<file path="config.mk">
export PLATFORM = asap7
export DESIGN_NAME = traffic_light_monitor_flat
export DESIGN_NICKNAME = d
export VERILOG_FILES = /design/src/rtl/traffic_pkg.sv /design/src/rtl/traffic_light_monitor_if.sv /design/src/rtl/traffic_light_monitor_decoder.sv /design/src/rtl/traffic_light_monitor.sv /design/src/flat_wrapper.sv
export SDC_FILE = /design/constraint.sdc
export NUM_CORES = 1
export LEC_CHECK = 0
export BUFFER_PORTS_ARGS = -buffer_cell BUFx3_ASAP7_75t_R
export CORE_UTILIZATION = 30
export CORNER = BC
export DETAILED_ROUTE_END_ITERATION = 8
export GPL_TIMING_DRIVEN = 1
export SKIP_CTS_REPAIR_TIMING = 1
export SYNTH_ARGS = -nofsm -noshare
export SYNTH_HDL_FRONTEND = slang
export SYNTH_SLANG_ARGS = --single-unit
</file>
<file path="constraint.sdc">
# times in ps, capacitances in fF
create_clock -name clk -period 350 [get_ports clk]
set_input_delay 35 -clock clk [delete_from_list [all_inputs] [get_ports clk]]
set_output_delay 35 -clock clk [all_outputs]
set_load 5 [all_outputs]
</file>
<file path="src/rtl/traffic_pkg.sv">
// rtl/traffic_pkg.sv - shared lamp codes, phase/error/state types for the traffic light bus
package traffic_pkg;

    localparam logic [2:0] RED    = 3'b100;
    localparam logic [2:0] YELLOW = 3'b010;
    localparam logic [2:0] GREEN  = 3'b001;

    typedef enum logic [2:0] {
        PH_NG = 3'd0,
        PH_NY = 3'd1,
        PH_EG = 3'd2,
        PH_EY = 3'd3,
        PH_SG = 3'd4,
        PH_SY = 3'd5,
        PH_WG = 3'd6,
        PH_WY = 3'd7
    } phase_t;

    typedef enum logic [2:0] {
        ERR_NONE        = 3'd0,
        ERR_CONFLICT    = 3'd1,
        ERR_ENCODING    = 3'd2,
        ERR_SEQ         = 3'd3,
        ERR_DWELL_SHORT = 3'd4,
        ERR_DWELL_LONG  = 3'd5
    } err_code_t;

    typedef enum logic [1:0] {
        ST_ACQUIRE = 2'd0,
        ST_TRACK   = 2'd1,
        ST_FAULT   = 2'd2
    } mon_state_t;

endpackage

</file>
<file path="src/rtl/traffic_light_monitor_if.sv">
// rtl/traffic_light_monitor_if.sv - lamp bus plus monitor status bundle
interface traffic_light_monitor_if
    import traffic_pkg::*;
#(
    parameter int ROT_W = 8
);
    logic [2:0]       north;
    logic [2:0]       east;
    logic [2:0]       south;
    logic [2:0]       west;
    logic             clr_err;
    logic             locked;
    phase_t           phase;
    logic             err;
    err_code_t        err_code;
    logic [ROT_W-1:0] rotations;

    modport master (
        output north, east, south, west, clr_err,
        input  locked, phase, err, err_code, rotations
    );

    modport slave (
        input  north, east, south, west, clr_err,
        output locked, phase, err, err_code, rotations
    );
endinterface

</file>
<file path="src/rtl/traffic_light_monitor_decoder.sv">
// rtl/traffic_light_monitor_decoder.sv - combinational lamp pattern to phase classifier
module light_pattern_decoder
    import traffic_pkg::*;
(
    input  logic [2:0] north,
    input  logic [2:0] east,
    input  logic [2:0] south,
    input  logic [2:0] west,
    output logic       legal,
    output phase_t     phase,
    output logic       conflict,
    output logic       encoding_err
);
    logic [2:0] lamp [4];
    logic [2:0] n_lit;
    logic       bad_code;

    assign lamp[0] = north;
    assign lamp[1] = east;
    assign lamp[2] = south;
    assign lamp[3] = west;

    always_comb begin
        n_lit    = 3'd0;
        bad_code = 1'b0;
        phase    = PH_NG;
        // a malformed lamp is not counted as lit, so it can only surface as ENCODING
        for (int d = 0; d < 4; d++) begin
            if (lamp[d] == GREEN || lamp[d] == YELLOW) begin
                n_lit = n_lit + 3'd1;
                phase = phase_t'({d[1:0], lamp[d] == YELLOW});
            end else if (lamp[d] != RED) begin
                bad_code = 1'b1;
            end
        end
        conflict     = n_lit >= 3'd2;
        encoding_err = !conflict && (bad_code || n_lit == 3'd0);
        legal        = !conflict && !encoding_err;
    end
endmodule

</file>
<file path="src/rtl/traffic_light_monitor.sv">
// rtl/traffic_light_monitor.sv - rotation/dwell tracker with sticky fault capture
module traffic_light_monitor
    import traffic_pkg::*;
#(
    parameter int DWELL = 1,
    parameter int ROT_W = 8
)(
    input  logic                    clk,
    input  logic                    rst_n,
    traffic_light_monitor_if.slave  bus
);
    localparam logic [7:0] DWELL_CNT = 8'(DWELL);

    logic       legal;
    logic       conflict;
    logic       encoding_err;
    phase_t     dec_phase;

    mon_state_t       state;
    phase_t           phase_q;
    logic [7:0]       dwell_cnt;
    err_code_t        code_q;
    logic [ROT_W-1:0] rot_q;
    err_code_t        viol;
    phase_t           next_phase;
    logic             at_dwell;

    light_pattern_decoder u_decoder (
        .north        (bus.north),
        .east         (bus.east),
        .south        (bus.south),
        .west         (bus.west),
        .legal        (legal),
        .phase        (dec_phase),
        .conflict     (conflict),
        .encoding_err (encoding_err)
    );

    assign next_phase = phase_t'(phase_q + 3'd1);
    assign at_dwell   = dwell_cnt == DWELL_CNT;

    // branches are mutually exclusive in priority order; only meaningful while tracking
    always_comb begin
        viol = ERR_NONE;
        if (conflict) begin
            viol = ERR_CONFLICT;
        end else if (encoding_err) begin
            viol = ERR_ENCODING;
        end else if (dec_phase == phase_q) begin
            if (at_dwell) viol = ERR_DWELL_LONG;
        end else if (dec_phase == next_phase) begin
            if (!at_dwell) viol = ERR_DWELL_SHORT;
        end else begin
            viol = ERR_SEQ;
        end
    end

    always_ff @(posedge clk) begin
        if (!rst_n) begin
            state     <= ST_ACQUIRE;
            phase_q   <= PH_NG;
            dwell_cnt <= 8'd0;
            code_q    <= ERR_NONE;
            rot_q     <= '0;
        end else begin
            case (state)
                ST_ACQUIRE: begin
                    if (legal && dec_phase == PH_NG) begin
                        state     <= ST_TRACK;
                        phase_q   <= PH_NG;
                        dwell_cnt <= 8'd1;
                    end
                end
                ST_TRACK: begin
                    if (viol != ERR_NONE) begin
                        state  <= ST_FAULT;
                        code_q <= viol;
                    end else if (dec_phase == phase_q) begin
                        dwell_cnt <= dwell_cnt + 8'd1;
                    end else begin
                        phase_q   <= dec_phase;
                        dwell_cnt <= 8'd1;
                        if (phase_q == PH_WY) rot_q <= rot_q + ROT_W'(1);
                    end
                end
                ST_FAULT: begin
                    if (bus.clr_err) begin
                        state     <= ST_ACQUIRE;
                        code_q    <= ERR_NONE;
                        dwell_cnt <= 8'd0;
                    end
                end
                default: state <= ST_ACQUIRE;
            endcase
        end
    end

    assign bus.locked    = state == ST_TRACK;
    assign bus.err       = state == ST_FAULT;
    assign bus.phase     = phase_q;
    assign bus.err_code  = code_q;
    assign bus.rotations = rot_q;
endmodule

</file>
<file path="src/flat_wrapper.sv">
// flat-port wrapper written by rule: the top's interface ports become plain ports
module traffic_light_monitor_flat import traffic_pkg::*;
#(
    parameter int DWELL = 1,
    parameter int ROT_W = 8
)
  (clk, rst_n, bus_north, bus_east, bus_south, bus_west, bus_clr_err, bus_locked, bus_phase, bus_err, bus_err_code, bus_rotations);
  traffic_light_monitor_if #(.ROT_W(ROT_W)) bus_i ();
  input  logic clk;
  input  logic rst_n;
  input wire logic [$bits(bus_i.north)-1:0] bus_north;
  input wire logic [$bits(bus_i.east)-1:0] bus_east;
  input wire logic [$bits(bus_i.south)-1:0] bus_south;
  input wire logic [$bits(bus_i.west)-1:0] bus_west;
  input wire logic [$bits(bus_i.clr_err)-1:0] bus_clr_err;
  output wire logic [$bits(bus_i.locked)-1:0] bus_locked;
  output wire logic [$bits(bus_i.phase)-1:0] bus_phase;
  output wire logic [$bits(bus_i.err)-1:0] bus_err;
  output wire logic [$bits(bus_i.err_code)-1:0] bus_err_code;
  output wire logic [$bits(bus_i.rotations)-1:0] bus_rotations;
  assign bus_i.north = bus_north;
  assign bus_i.east = bus_east;
  assign bus_i.south = bus_south;
  assign bus_i.west = bus_west;
  assign bus_i.clr_err = bus_clr_err;
  assign bus_locked = bus_i.locked;
  assign bus_phase = bus_i.phase;
  assign bus_err = bus_i.err;
  assign bus_err_code = bus_i.err_code;
  assign bus_rotations = bus_i.rotations;
  traffic_light_monitor #(.DWELL(DWELL), .ROT_W(ROT_W)) u_core (.clk(clk), .rst_n(rst_n), .bus(bus_i));
endmodule
</file>
==> qor.tcl, run 1 <==
set qor(netlist_area_um2) 32.4
set qor(route.top_layer_used) {M5}
set qor(grt_start_max_net_pins) 28
set qor(first_global_vias) 2241
set qor(layout.filler_cells) 521
set qor(run_status) {finished clean}
set qor(tritoncts) {done}
set qor(synth_nets) 280
set qor(detail_route.vias_per_cell) 6.58
set qor(globalRouteOverflowTotal) 0
set qor(post-route-util_pct) 34.3
set qor(clk_pin_slew_ps) 31
set qor(antenna-diode-count) 0
set qor(worst_slew_margin_rel_pct) 79.6
set qor(postSynthRegisterBits) 24
set qor(m2_length_um) 257
set qor(synth_cell_type_count) 46
set qor(post-place-cells) 361
set qor(finish.cell_count_without_fillers) 364
set qor(floorplan.die.height_um) 12.4
set qor(static_leakage_uw) 0.0240
set qor(tightestPinTransition_ps) 65.3
set qor(start_kind) {flip-flop}
set qor(async_flop_share_pct) 0
set qor(m3_length_um) 303
set qor(crit_path_max_fanout) 6
set qor(worst_path_largest_cell_delay_ps) 51
set qor(syn_avg_cell_area_um2) 0.122
set qor(cells_after_synth) 265
set qor(insertion_delay_ps) 37
set qor(dieArea_um2) 154
set qor(worst_ep_arrival_time_ps) 301
set qor(finalSetupViolations) 0
set qor(final.period_utilization_pct) 77.9
set qor(finalMaxSlewViolations) 0
set qor(placer_congestion_estimate) 0.545
set qor(fp.dieW_um) 12.4
set qor(drt_iter0_drc) 73
set qor(cts-buffers-inserted) 3
set qor(layout-area-overhead-vs-synth_pct) 12.0
set qor(fin_tns_setup_ps) 0
set qor(postLayoutSetupSlackWorst_ps) 77.3
set qor(yosys_warnings) 1
set qor(post_route_cells_drive_above_1_share_pct) 46.5
set qor(cts-htree-levels) 1
set qor(post_drt_wl_per_cell_um) 1.71
set qor(multiInputGateArea_um2) 22.5
set qor(grt.total_usage_pct) 5.03
set qor(worst-r2r-setup-slack_ps) 77
set qor(irDropWorstVdd_v) 0.00167
set qor(worst_ep_required_time_ps) 378
set qor(num-nets-final) 305
set qor(count_of_final_hold_check_violations) 0
set qor(wl_um) 624
set qor(dominantRegCellSynth) {DFFHQNx1_ASAP7_75t_R}
set qor(start_util_pct) 30.6
set qor(ios) 31
set qor(worstHoldPathType) {primary input to flip-flop}
set qor(final_period_minus_worst_setup_slack_ps) 273
set qor(dpl_worst_slack_ps) 54.3
set qor(detail-route-antenna-nets) 0
set qor(grt_setup_unrepaired) {no}
set qor(max_freq_mhz) 3670
set qor(max-clock-path-buffers) 2
set qor(clock_skew_ps) 4.47
set qor(numClockSinks) 24
set qor(sequential_cell_area_um2) 7.00
set qor(place_hpwl_um) 495
set qor(path_cells) {INVx1 -> OR4x1 -> OR5x1 -> NOR2x1 -> AND5x1 -> AND4x1 -> XNOR2x2 -> AND2x2}
set qor(grt_first_pass_wirelength_um) 1030
set qor(cap_violations) 0
set qor(dr.pass1.iters) 4
set qor(numPortBuffers) 30
set qor(route.vias.total) 2396
set qor(core_region_area_um2) 106
set qor(worst_path_max_delay_cell) {DFFHQNx1_ASAP7_75t_R}
set qor(power_density_mw_per_mm2) 5910
set qor(m4_length_um) 47
set qor(critPathCaptureType) {flip-flop}
set qor(critPathKind) {flip-flop to flip-flop}
set qor(post-route-drc-count) 0
set qor(clockRootBuffer) {BUFx2_ASAP7_75t_R}
set qor(std_cell_rows) 38
set qor(synth-seq-area-share_pct) 21.6
## path summary, 6_finish.rpt
check | cells past startpoint | end | from
worst max-delay path | 8 | u_core.bus.rotations[7]$_SDFFE_PN0P_ | u_core.dwell_cnt[1]$_SDFFE_PN0P_
worst min-delay path | 3 | u_core.state[1]$_SDFFE_PN0P_ | bus_clr_err
worst max register to register | 8 | u_core.bus.rotations[7]$_SDFFE_PN0P_ | u_core.dwell_cnt[1]$_SDFFE_PN0P_
worst min register to register | 2 | u_core.bus.err_code[0]$_SDFFE_PN0P_ | u_core.bus.err_code[0]$_SDFFE_PN0P_
## kinds of logic after synthesis
| kind of cell | synth area share [%] |
|---|---|
| and+or+nand+nor | 26.6 |
| buffers and inverters | 8.82 |
| xor gates and xnor gates | 7.47 |
| DFF | 21.6 |
| adders and majority gates | 0.405 |
| AOI/OAI and AO/OA | 35.1 |
## area by class of cell
| class | instances | share of cell area [%] |
|---|---|---|
| clock buffers | 3 | 0.603 |
| inverters | 36 | 4.38 |
| multi-input cells | 194 | 62.1 |
| flip-flops and latches | 24 | 19.3 |
| well taps | 76 | 6.11 |
| repair buffers | 31 | 7.48 |
## registers in the layout (all words and copies together) (netlist names)
register / count
u_core.dwell_cnt: 8
u_core.state: 2
u_core.bus.rotations: 8
u_core.bus.err_code: 3
u_core.bus.phase: 3
## cells in the mapped netlist (3+ instances only)
cell | instances | area, µm²
AND2x2_ASAP7_75t_R | 27 | 2.36
AND3x1_ASAP7_75t_R | 11 | 0.962
AND4x1_ASAP7_75t_R | 3 | 0.306
AND4x2_ASAP7_75t_R | 4 | 0.467
AO211x2_ASAP7_75t_R | 9 | 2.10
AO21x1_ASAP7_75t_R | 15 | 1.31
AO21x2_ASAP7_75t_R | 3 | 0.306
AO32x1_ASAP7_75t_R | 4 | 0.467
AOI211x1_ASAP7_75t_R | 5 | 0.875
AOI21x1_ASAP7_75t_R | 3 | 0.350
AOI22x1_ASAP7_75t_R | 3 | 0.437
BUFx2_ASAP7_75t_R | 3 | 0.219
BUFx6f_ASAP7_75t_R | 4 | 0.583
DFFHQNx1_ASAP7_75t_R | 24 | 7.00
INVx1_ASAP7_75t_R | 35 | 1.53
NAND2x1_ASAP7_75t_R | 13 | 1.14
NOR2x1_ASAP7_75t_R | 10 | 0.875
OA211x2_ASAP7_75t_R | 19 | 2.22
OA21x2_ASAP7_75t_R | 9 | 0.919
OAI21x1_ASAP7_75t_R | 6 | 0.700
OR2x2_ASAP7_75t_R | 4 | 0.350
OR3x1_ASAP7_75t_R | 7 | 0.612
OR5x1_ASAP7_75t_R | 3 | 0.350
XNOR2x2_ASAP7_75t_R | 12 | 1.92
## routing by layer
layer	vias up	global-route usage, %
M7	-	0
M6	0	0
M5	0	1.17
M4	20	1.26
M3	98	9.75
M2	1284	12.3
M1	994	-
## cell usage in the layout, fill, tap and decap left out, types with 2 or more instances in the layout
master                instances
AO32x1_ASAP7_75t_R            4
OR3x1_ASAP7_75t_R             7
BUFx2_ASAP7_75t_R             3
AOI211x1_ASAP7_75t_R          5
AO21x2_ASAP7_75t_R            3
AND2x2_ASAP7_75t_R           27
OAI21x1_ASAP7_75t_R           6
AOI21x1_ASAP7_75t_R           3
OA211x2_ASAP7_75t_R          19
AND3x1_ASAP7_75t_R           11
BUFx3_ASAP7_75t_R            31
AOI22x1_ASAP7_75t_R           3
AND4x2_ASAP7_75t_R            4
AO22x1_ASAP7_75t_R            2
OR4x1_ASAP7_75t_R             2
AO21x1_ASAP7_75t_R           15
DFFHQNx1_ASAP7_75t_R         24
NOR2x1_ASAP7_75t_R           10
AO211x2_ASAP7_75t_R           9
OR5x1_ASAP7_75t_R             3
AND4x1_ASAP7_75t_R            3
OA21x2_ASAP7_75t_R            9
XOR2x2_ASAP7_75t_R            2
OR3x2_ASAP7_75t_R             2
INVx1_ASAP7_75t_R            35
AOI221x1_ASAP7_75t_R          2
XNOR2x2_ASAP7_75t_R          12
OR2x4_ASAP7_75t_R             2
OR2x2_ASAP7_75t_R             4
NAND2x1_ASAP7_75t_R          13
## report_power, final
part           switching [µW]  internal (µW)
logic                    37.7           29.4
registers               0.643            104
clock network            31.1           11.8
total                    69.4            145
## stage by stage
stage	hold WS (ps)	power [µW]	cell area, µm²
after floorplan	42.8	166	32.4
after global placement	47.8	175	36.1
after detailed placement	47.1	176	36.1
after CTS	14.3	216	36.3
after global routing	14.7	221	36.3
final	14.6	214	36.3
## critical path, delay by kind of cell, from the launching register on
kind	cells	cell delay, ps
flip-flops	1	51
AND/OR/NAND/NOR	6	176
buffers and inverters	1	11
XOR/XNOR	1	23
No activity file was read; power rests on OpenSTA's default activity.
==> run 2, diff against run 1 <==
==> constraint.sdc (replaced) <==
# times in ps, capacitances in fF
create_clock -name clk -period 277 [get_ports clk]
set_input_delay 27.7 -clock clk [delete_from_list [all_inputs] [get_ports clk]]
set_output_delay 27.7 -clock clk [all_outputs]
set_load 5 [all_outputs]
==> run 2 against run 1 <==
- worst setup slack worse by 57 ps
- register-to-register slack worse by 57 ps
- global-route usage is 0.17 points higher
- power grew 29%
- sequential power grew 26%
- worst hold slack worse by 5.2 ps
- utilization increased by 1.0 points
- critical endpoint unchanged
- sequential cell count did not move
- first-iteration DRC count fell by 29%
- fmax increased by 6.3%
- cell area grew 3.0%
- clock power increased by 27%
==> qor.tcl, run 2 (synthesized netlist as in run 1, its figures left out) <==
set qor(start_util_pct) 30.6 ;# unchanged
set qor(launch_instance_of_the_worst_register_to_register_path) {u_core.dwell_cnt[1]$_SDFFE_PN0P_}
set qor(post-place-cells) 372 ;# +3.0%
set qor(wl_um) 640 ;# +2.6%
set qor(worst-r2r-setup-slack_ps) 20 ;# -57 ps
set qor(crit_path_max_fanout) 4 ;# -2
set qor(num-nets-final) 316 ;# +3.6%
set qor(cap_violations) 0 ;# unchanged
set qor(critPathKind) {flip-flop to flip-flop}
set qor(count_of_final_hold_check_violations) 0 ;# unchanged
set qor(worst_path_max_delay_cell) {DFFHQNx1_ASAP7_75t_R}
set qor(numClockSinks) 24 ;# unchanged
set qor(most_common_cell_after_layout_fill_and_taps_aside) {BUFx3_ASAP7_75t_R}
set qor(floorplan.die.height_um) 12.4 ;# unchanged
set qor(finalMaxSlewViolations) 0 ;# unchanged
set qor(globalRouteOverflowTotal) 0 ;# unchanged
set qor(finish.cell_count_without_fillers) 375 ;# +3.0%
set qor(insertion_delay_ps) 36 ;# about the same
set qor(std_cell_rows) 38 ;# unchanged
set qor(clock_skew_ps) 3.19 ;# -1.28 ps
set qor(first_global_vias) 2399 ;# +7.1%
set qor(start_kind) {flip-flop}
set qor(grt_start_max_net_pins) 28 ;# unchanged
set qor(worst_path_largest_cell_delay_ps) 50 ;# about the same
set qor(layout-area-overhead-vs-synth_pct) 15.3
set qor(worst_ep_required_time_ps) 306 ;# -73 ps
set qor(post_drt_wl_per_cell_um) 1.71 ;# -0.44%
set qor(grt_setup_unrepaired) {no}
set qor(post-route-drc-count) 0 ;# unchanged
set qor(critPathCaptureType) {flip-flop}
set qor(worstHoldPathType) {primary input to flip-flop}
set qor(startpoint) {u_core.dwell_cnt[1]$_SDFFE_PN0P_}
set qor(power_density_mw_per_mm2) 7410 ;# +25%
set qor(fp.dieW_um) 12.4 ;# unchanged
set qor(worst_ep_arrival_time_ps) 285 ;# -16 ps
set qor(final.period_utilization_pct) 92.6 ;# +15 points
set qor(crit-reg2reg-capture) {u_core.bus.rotations[7]$_SDFFE_PN0P_}
set qor(max-clock-path-buffers) 2 ;# unchanged
set qor(grt.total_usage_pct) 5.20 ;# +0.17 points
set qor(grt_first_pass_wirelength_um) 1070 ;# +3.5%
set qor(max_freq_mhz) 3900 ;# +6.3%
set qor(run_status) {finished clean}
set qor(layout.filler_cells) 530 ;# +1.7%
set qor(dr.pass1.iters) 3 ;# -1
set qor(antenna-diode-count) 0 ;# unchanged
set qor(finalSetupViolations) 0 ;# unchanged
set qor(drt_iter0_drc) 52 ;# -29%
set qor(route.vias.total) 2432 ;# +1.5%
set qor(cts-htree-levels) 1 ;# unchanged
set qor(tritoncts) {done}
set qor(numPortBuffers) 30 ;# unchanged
set qor(layout.cells.most_common_list) {40 x BUFx3_ASAP7_75t_R, 35 x INVx1_ASAP7_75t_R, 27 x AND2x2_ASAP7_75t_R}
set qor(fin_tns_setup_ps) 0 ;# unchanged
set qor(placer_congestion_estimate) 0.514 ;# -5.8%
set qor(detail_route.vias_per_cell) 6.49 ;# -1.5%
set qor(place_hpwl_um) 513 ;# +3.6%
set qor(r2r_cells) 8 ;# unchanged
set qor(ios) 31 ;# unchanged
set qor(tightestPinTransition_ps) 61.1 ;# -4.28 ps
set qor(power_uw) 277 ;# +29%
set qor(final_period_minus_worst_setup_slack_ps) 257 ;# -16.1 ps
set qor(detail-route-antenna-nets) 0 ;# unchanged
set qor(clk_pin_slew_ps) 29 ;# -2 ps
set qor(cts-buffers-inserted) 3 ;# unchanged
set qor(irDropWorstVdd_v) 0.00245 ;# +47%
set qor(cp_capture_point) {u_core.bus.rotations[7]$_SDFFE_PN0P_}
set qor(clockRootBuffer) {BUFx2_ASAP7_75t_R}
set qor(post_route_cells_drive_above_1_share_pct) 48.5 ;# +2.0 points
set qor(dieArea_um2) 154 ;# unchanged
set qor(static_leakage_uw) 0.0253 ;# +5.6%
set qor(core_region_area_um2) 106 ;# unchanged
set qor(path_cells) {INVx1 -> OR4x1 -> OR5x1 -> NOR2x1 -> AND5x1 -> AND4x1 -> XNOR2x2 -> AND2x2}
set qor(worst_slew_margin_rel_pct) 80.9 ;# +1.3 points
==> run 2: changes by cell type in the layout (fill, tap and decap cells not counted) <==
cell / previous run / this run
BUFx6f_ASAP7_75t_R: 0 / 2
BUFx3_ASAP7_75t_R: 31 / 40
==> run 2: worst min path at each step <==
stage                                                   start                                   to  slack (ps)  cells past startpoint
after floorplan                                   bus_clr_err         u_core.state[1]$_SDFFE_PN0P_          35                      2
after global placement    u_core.bus.err_code[0]$_SDFFE_PN0P_  u_core.bus.err_code[0]$_SDFFE_PN0P_          47                      2
after detailed placement  u_core.bus.err_code[0]$_SDFFE_PN0P_  u_core.bus.err_code[0]$_SDFFE_PN0P_          47                      2
after CTS                                         bus_clr_err         u_core.state[1]$_SDFFE_PN0P_           7                      3
after global routing                              bus_clr_err         u_core.state[1]$_SDFFE_PN0P_           8                      3
final                                             bus_clr_err         u_core.state[1]$_SDFFE_PN0P_           9                      3
==> run 2: per-stage QoR <==
step                hold slack [ps]  utilization (%)  setup WS, ps  instance area, µm²
floorplan                      35.5                -          14.2                32.4
global placement               46.5             35.1          7.88                37.1
detailed placement             46.6             35.1          6.66                37.1
CTS                            7.40             35.3          17.8                37.4
global route                   8.17             35.3          12.8                37.4
finish                         9.37             35.3          20.4                37.4
==> run 2: critical path, delay by kind of cell, from the launching register on <==
kind | cells | cell delay [ps]
DFF | 1 | 50
xor gates and xnor gates | 1 | 23
buffers and inverters | 1 | 12
and+or+nand+nor | 6 | 163
==> run 2: per-layer routing <==
layer / global-route usage (%) / part of all wire (%) / wire, µm / vias up
M7: 0 / 0 / 0 / -
M1: - / - / - / 1015
M2: 12.2 / 44 / 282 / 1343
M4: 1.13 / 5.0 / 32 / 15
M3: 10.6 / 48 / 309 / 59
M5: 1.22 / 2.3 / 15 / 0
M6: 0 / 0 / 0 / 0
==> run 2: layout make-up <==
cell class | instances | area (µm²) | share of cell area [%]
timing repair buffer | 42 | 3.79 | 10.1
inverter | 36 | 1.59 | 4.25
tap | 76 | 2.22 | 5.93
clock buffer | 3 | 0.219 | 0.585
multi-input combinational | 194 | 22.5 | 60.3
sequential | 24 | 7.00 | 18.7
==> run 2: power breakdown <==
part | leakage [µW] | total, µW | internal, µW | switching, µW
clock network | 0.000130 | 54.4 | 14.9 | 39.5
registers | 0.00396 | 131 | 131 | 0.491
logic | 0.0212 | 90.9 | 41.7 | 49.1
total | 0.0253 | 277 | 188 | 89.1
==> run 3, diff against run 2 <==
--- a/config.mk
+++ b/config.mk
@@ -6,10 +6,11 @@
 export NUM_CORES = 1
 export LEC_CHECK = 0
 export BUFFER_PORTS_ARGS = -buffer_cell BUFx3_ASAP7_75t_R
-export CORE_UTILIZATION = 30
+export CORE_UTILIZATION = 59
 export CORNER = BC
 export DETAILED_ROUTE_END_ITERATION = 8
 export GPL_TIMING_DRIVEN = 1
+export PLACE_DENSITY = 0.82
 export SKIP_CTS_REPAIR_TIMING = 1
 export SYNTH_ARGS = -nofsm -noshare
 export SYNTH_HDL_FRONTEND = slang
==> run 3 against run 2 <==
- final cell count shrank 6.9%
- fmax grew 1.0%
- combinational power decreased by 5.2%
- clock-buffer cell count unchanged
- largest cell class unchanged
==> qor.tcl, run 3 (synthesized netlist as in run 1, its figures left out) <==
set qor(numPortBuffers) 30 ;# unchanged
set qor(post-place-cells) 345 ;# -7.3%
set qor(floorplan.die.height_um) 9.41 ;# -24%
set qor(num-nets-final) 311 ;# -1.6%
set qor(first_global_vias) 2312 ;# -3.6%
set qor(layout.cells.most_common_list) {37 x BUFx3_ASAP7_75t_R, 35 x INVx1_ASAP7_75t_R, 27 x AND2x2_ASAP7_75t_R}
set qor(irDropWorstVdd_v) 0.00236 ;# -3.7%
set qor(tritoncts) {done}
set qor(worstHoldPathType) {primary input to flip-flop}
set qor(start_kind) {flip-flop}
set qor(worst_ep_required_time_ps) 307 ;# about the same
set qor(m2_length_um) 226 ;# -20%
set qor(fin_tns_setup_ps) 0 ;# unchanged
set qor(placer_congestion_estimate) 0.549 ;# +6.9%
set qor(critPathCaptureType) {flip-flop}
set qor(run_status) {finished clean}
set qor(critPathKind) {flip-flop to flip-flop}
set qor(max-clock-path-buffers) 2 ;# unchanged
set qor(clock_skew_ps) 4.07 ;# +0.879 ps
set qor(cts-htree-levels) 1 ;# unchanged
set qor(clockRootBuffer) {BUFx2_ASAP7_75t_R}
set qor(finish.cell_count_without_fillers) 349 ;# -6.9%
set qor(std_cell_rows) 27 ;# -29%
set qor(worst_ep_arrival_time_ps) 284 ;# about the same
set qor(most_common_cell_after_layout_fill_and_taps_aside) {BUFx3_ASAP7_75t_R}
set qor(dr.pass1.iters) 3 ;# unchanged
set qor(grt_first_pass_wirelength_um) 997 ;# -6.4%
set qor(antenna-diode-count) 0 ;# unchanged
set qor(ios) 31 ;# unchanged
set qor(share_seq_of_total_power_pct) 47.2 ;# -0.3 points
set qor(static_leakage_uw) 0.0248 ;# -1.8%
set qor(finalMaxSlewViolations) 0 ;# unchanged
set qor(post-route-drc-count) 0 ;# unchanged
set qor(start_util_pct) 60.5 ;# +30 points
set qor(wl_um) 594 ;# -7.2%
set qor(finalSetupViolations) 0 ;# unchanged
set qor(clock_power_share_pct) 21.8 ;# +2.1 points
set qor(route.top_layer_used) {M5}
set qor(layout-area-overhead-vs-synth_pct) 11.8
set qor(core_region_area_um2) 53.5 ;# -49%
set qor(route.vias.total) 2472 ;# +1.6%
set qor(drt_iter0_drc) 39 ;# -25%
set qor(globalRouteOverflowTotal) 0 ;# unchanged
set qor(tightestPinTransition_ps) 57.9 ;# -3.18 ps
set qor(post_drt_wl_per_cell_um) 1.70 ;# -0.27%
set qor(power.switching_uw) 92.0 ;# +3.2%
set qor(final.period_utilization_pct) 91.7 ;# -0.95 points
set qor(fp.dieW_um) 9.41 ;# -24%
set qor(detail_route.vias_per_cell) 7.08 ;# +9.2%
set qor(cts-buffers-inserted) 3 ;# unchanged
set qor(worst_slew_margin_rel_pct) 81.9 ;# +0.99 points
set qor(swShare_pct) 33.1 ;# +0.86 points
set qor(max_freq_mhz) 3940 ;# +1.0%
set qor(m4_length_um) 61 ;# +91%
set qor(final_period_minus_worst_setup_slack_ps) 254 ;# -2.62 ps
set qor(post_route_cells_drive_above_1_share_pct) 47.8 ;# -0.70 points
set qor(insertion_delay_ps) 38 ;# +2 ps
set qor(layout.filler_cells) 305 ;# -42%
set qor(place_hpwl_um) 479 ;# -6.6%
set qor(clk_pin_slew_ps) 33 ;# +4 ps
set qor(grt_start_max_net_pins) 28 ;# unchanged
set qor(crit_path_max_fanout) 4 ;# unchanged
set qor(power_density_mw_per_mm2) 7680 ;# +3.7%
set qor(internal_power_uw) 186 ;# -0.70%
set qor(grt.total_usage_pct) 8.52 ;# +3.3 points
set qor(detail-route-antenna-nets) 0 ;# unchanged
set qor(m3_length_um) 292 ;# -5.5%
set qor(cap_violations) 0 ;# unchanged
set qor(dieArea_um2) 88.5 ;# -42%
set qor(multiInputGateArea_um2) 22.5 ;# unchanged
set qor(numClockSinks) 24 ;# unchanged
set qor(power_frac_comb_pct) 31.0 ;# -1.8 points
set qor(count_of_final_hold_check_violations) 0 ;# unchanged
set qor(grt_setup_unrepaired) {no}
set qor(sequential_cell_area_um2) 7.00 ;# unchanged
-- run 3: cell types whose count changed in the layout (fill, tap and decap cells not counted), sizes merged --
| cell | previous run | this run |
|---|---|---|
| INV | 36 | 37 |
| BUF | 45 | 40 |
-- run 3: power by group through the flow --
stage / Combinational (µW) / Sequential (µW) / Clock [µW]
after floorplan: 73.3 / 137 / 0
after global placement: 85.5 / 137 / 0
after detailed placement: 85.8 / 137 / 0
after CTS: 85.9 / 131 / 61.2
after global routing: 89.5 / 132 / 64.1
final: 86.2 / 132 / 60.7
-- run 3: per-stage QoR --
step	hold WS (ps)	total power (µW)	instance area [µm²]	util, %	setup slack (ps)
after CTS	6.10	279	36.2	67.7	24.0
after global routing	5.65	285	36.2	67.7	15.3
after floorplan	35.5	210	32.4	-	14.2
final	6.93	278	36.2	67.7	23.0
after detailed placement	46.6	222	35.9	67.1	5.00
after global placement	45.9	222	35.9	67.1	7.86
-- run 3: worst max-delay path: stages (launching register included) --
cell and delay, ps:
DFFHQNx1_ASAP7_75t_R 47, INVx1_ASAP7_75t_R 14, OR4x1_ASAP7_75t_R 27, OR5x1_ASAP7_75t_R 40, NOR2x1_ASAP7_75t_R 12, AND5x1_ASAP7_75t_R 38
AND4x1_ASAP7_75t_R 31, XNOR2x2_ASAP7_75t_R 23, AND2x2_ASAP7_75t_R 14
-- run 3: per-layer routing --
| metal | global-route usage, % | up-vias |
|---|---|---|
| M2 | 18.9 | 1299 |
| M1 | - | 1007 |
| M3 | 17.4 | 148 |
| M4 | 2.47 | 18 |
| M7 | 0 | - |
| M6 | 0 | 0 |
| M5 | 2.34 | 0 |
-- run 3: final timing paths --
check / start / to / slack, ps / cells past startpoint
setup / recovery: u_core.dwell_cnt[2]$_SDFFE_PN0P_ / u_core.bus.rotations[7]$_SDFFE_PN0P_ / 23 / 8
hold / removal: bus_clr_err / u_core.state[1]$_SDFFE_PN0P_ / 7 / 3
setup reg to reg: u_core.dwell_cnt[2]$_SDFFE_PN0P_ / u_core.bus.rotations[7]$_SDFFE_PN0P_ / 23 / 8
hold reg to reg: u_core.bus.err_code[0]$_SDFFE_PN0P_ / u_core.bus.err_code[0]$_SDFFE_PN0P_ / 47 / 2
-- run 3: area by class of cell --
type | instances | area share, %
well taps | 54 | 4.35
multi-input cells | 194 | 62.2
inverters | 36 | 4.39
clock buffers | 3 | 0.604
flip-flops and latches | 24 | 19.3
repair buffers | 37 | 8.93
clock inverters | 1 | 0.201
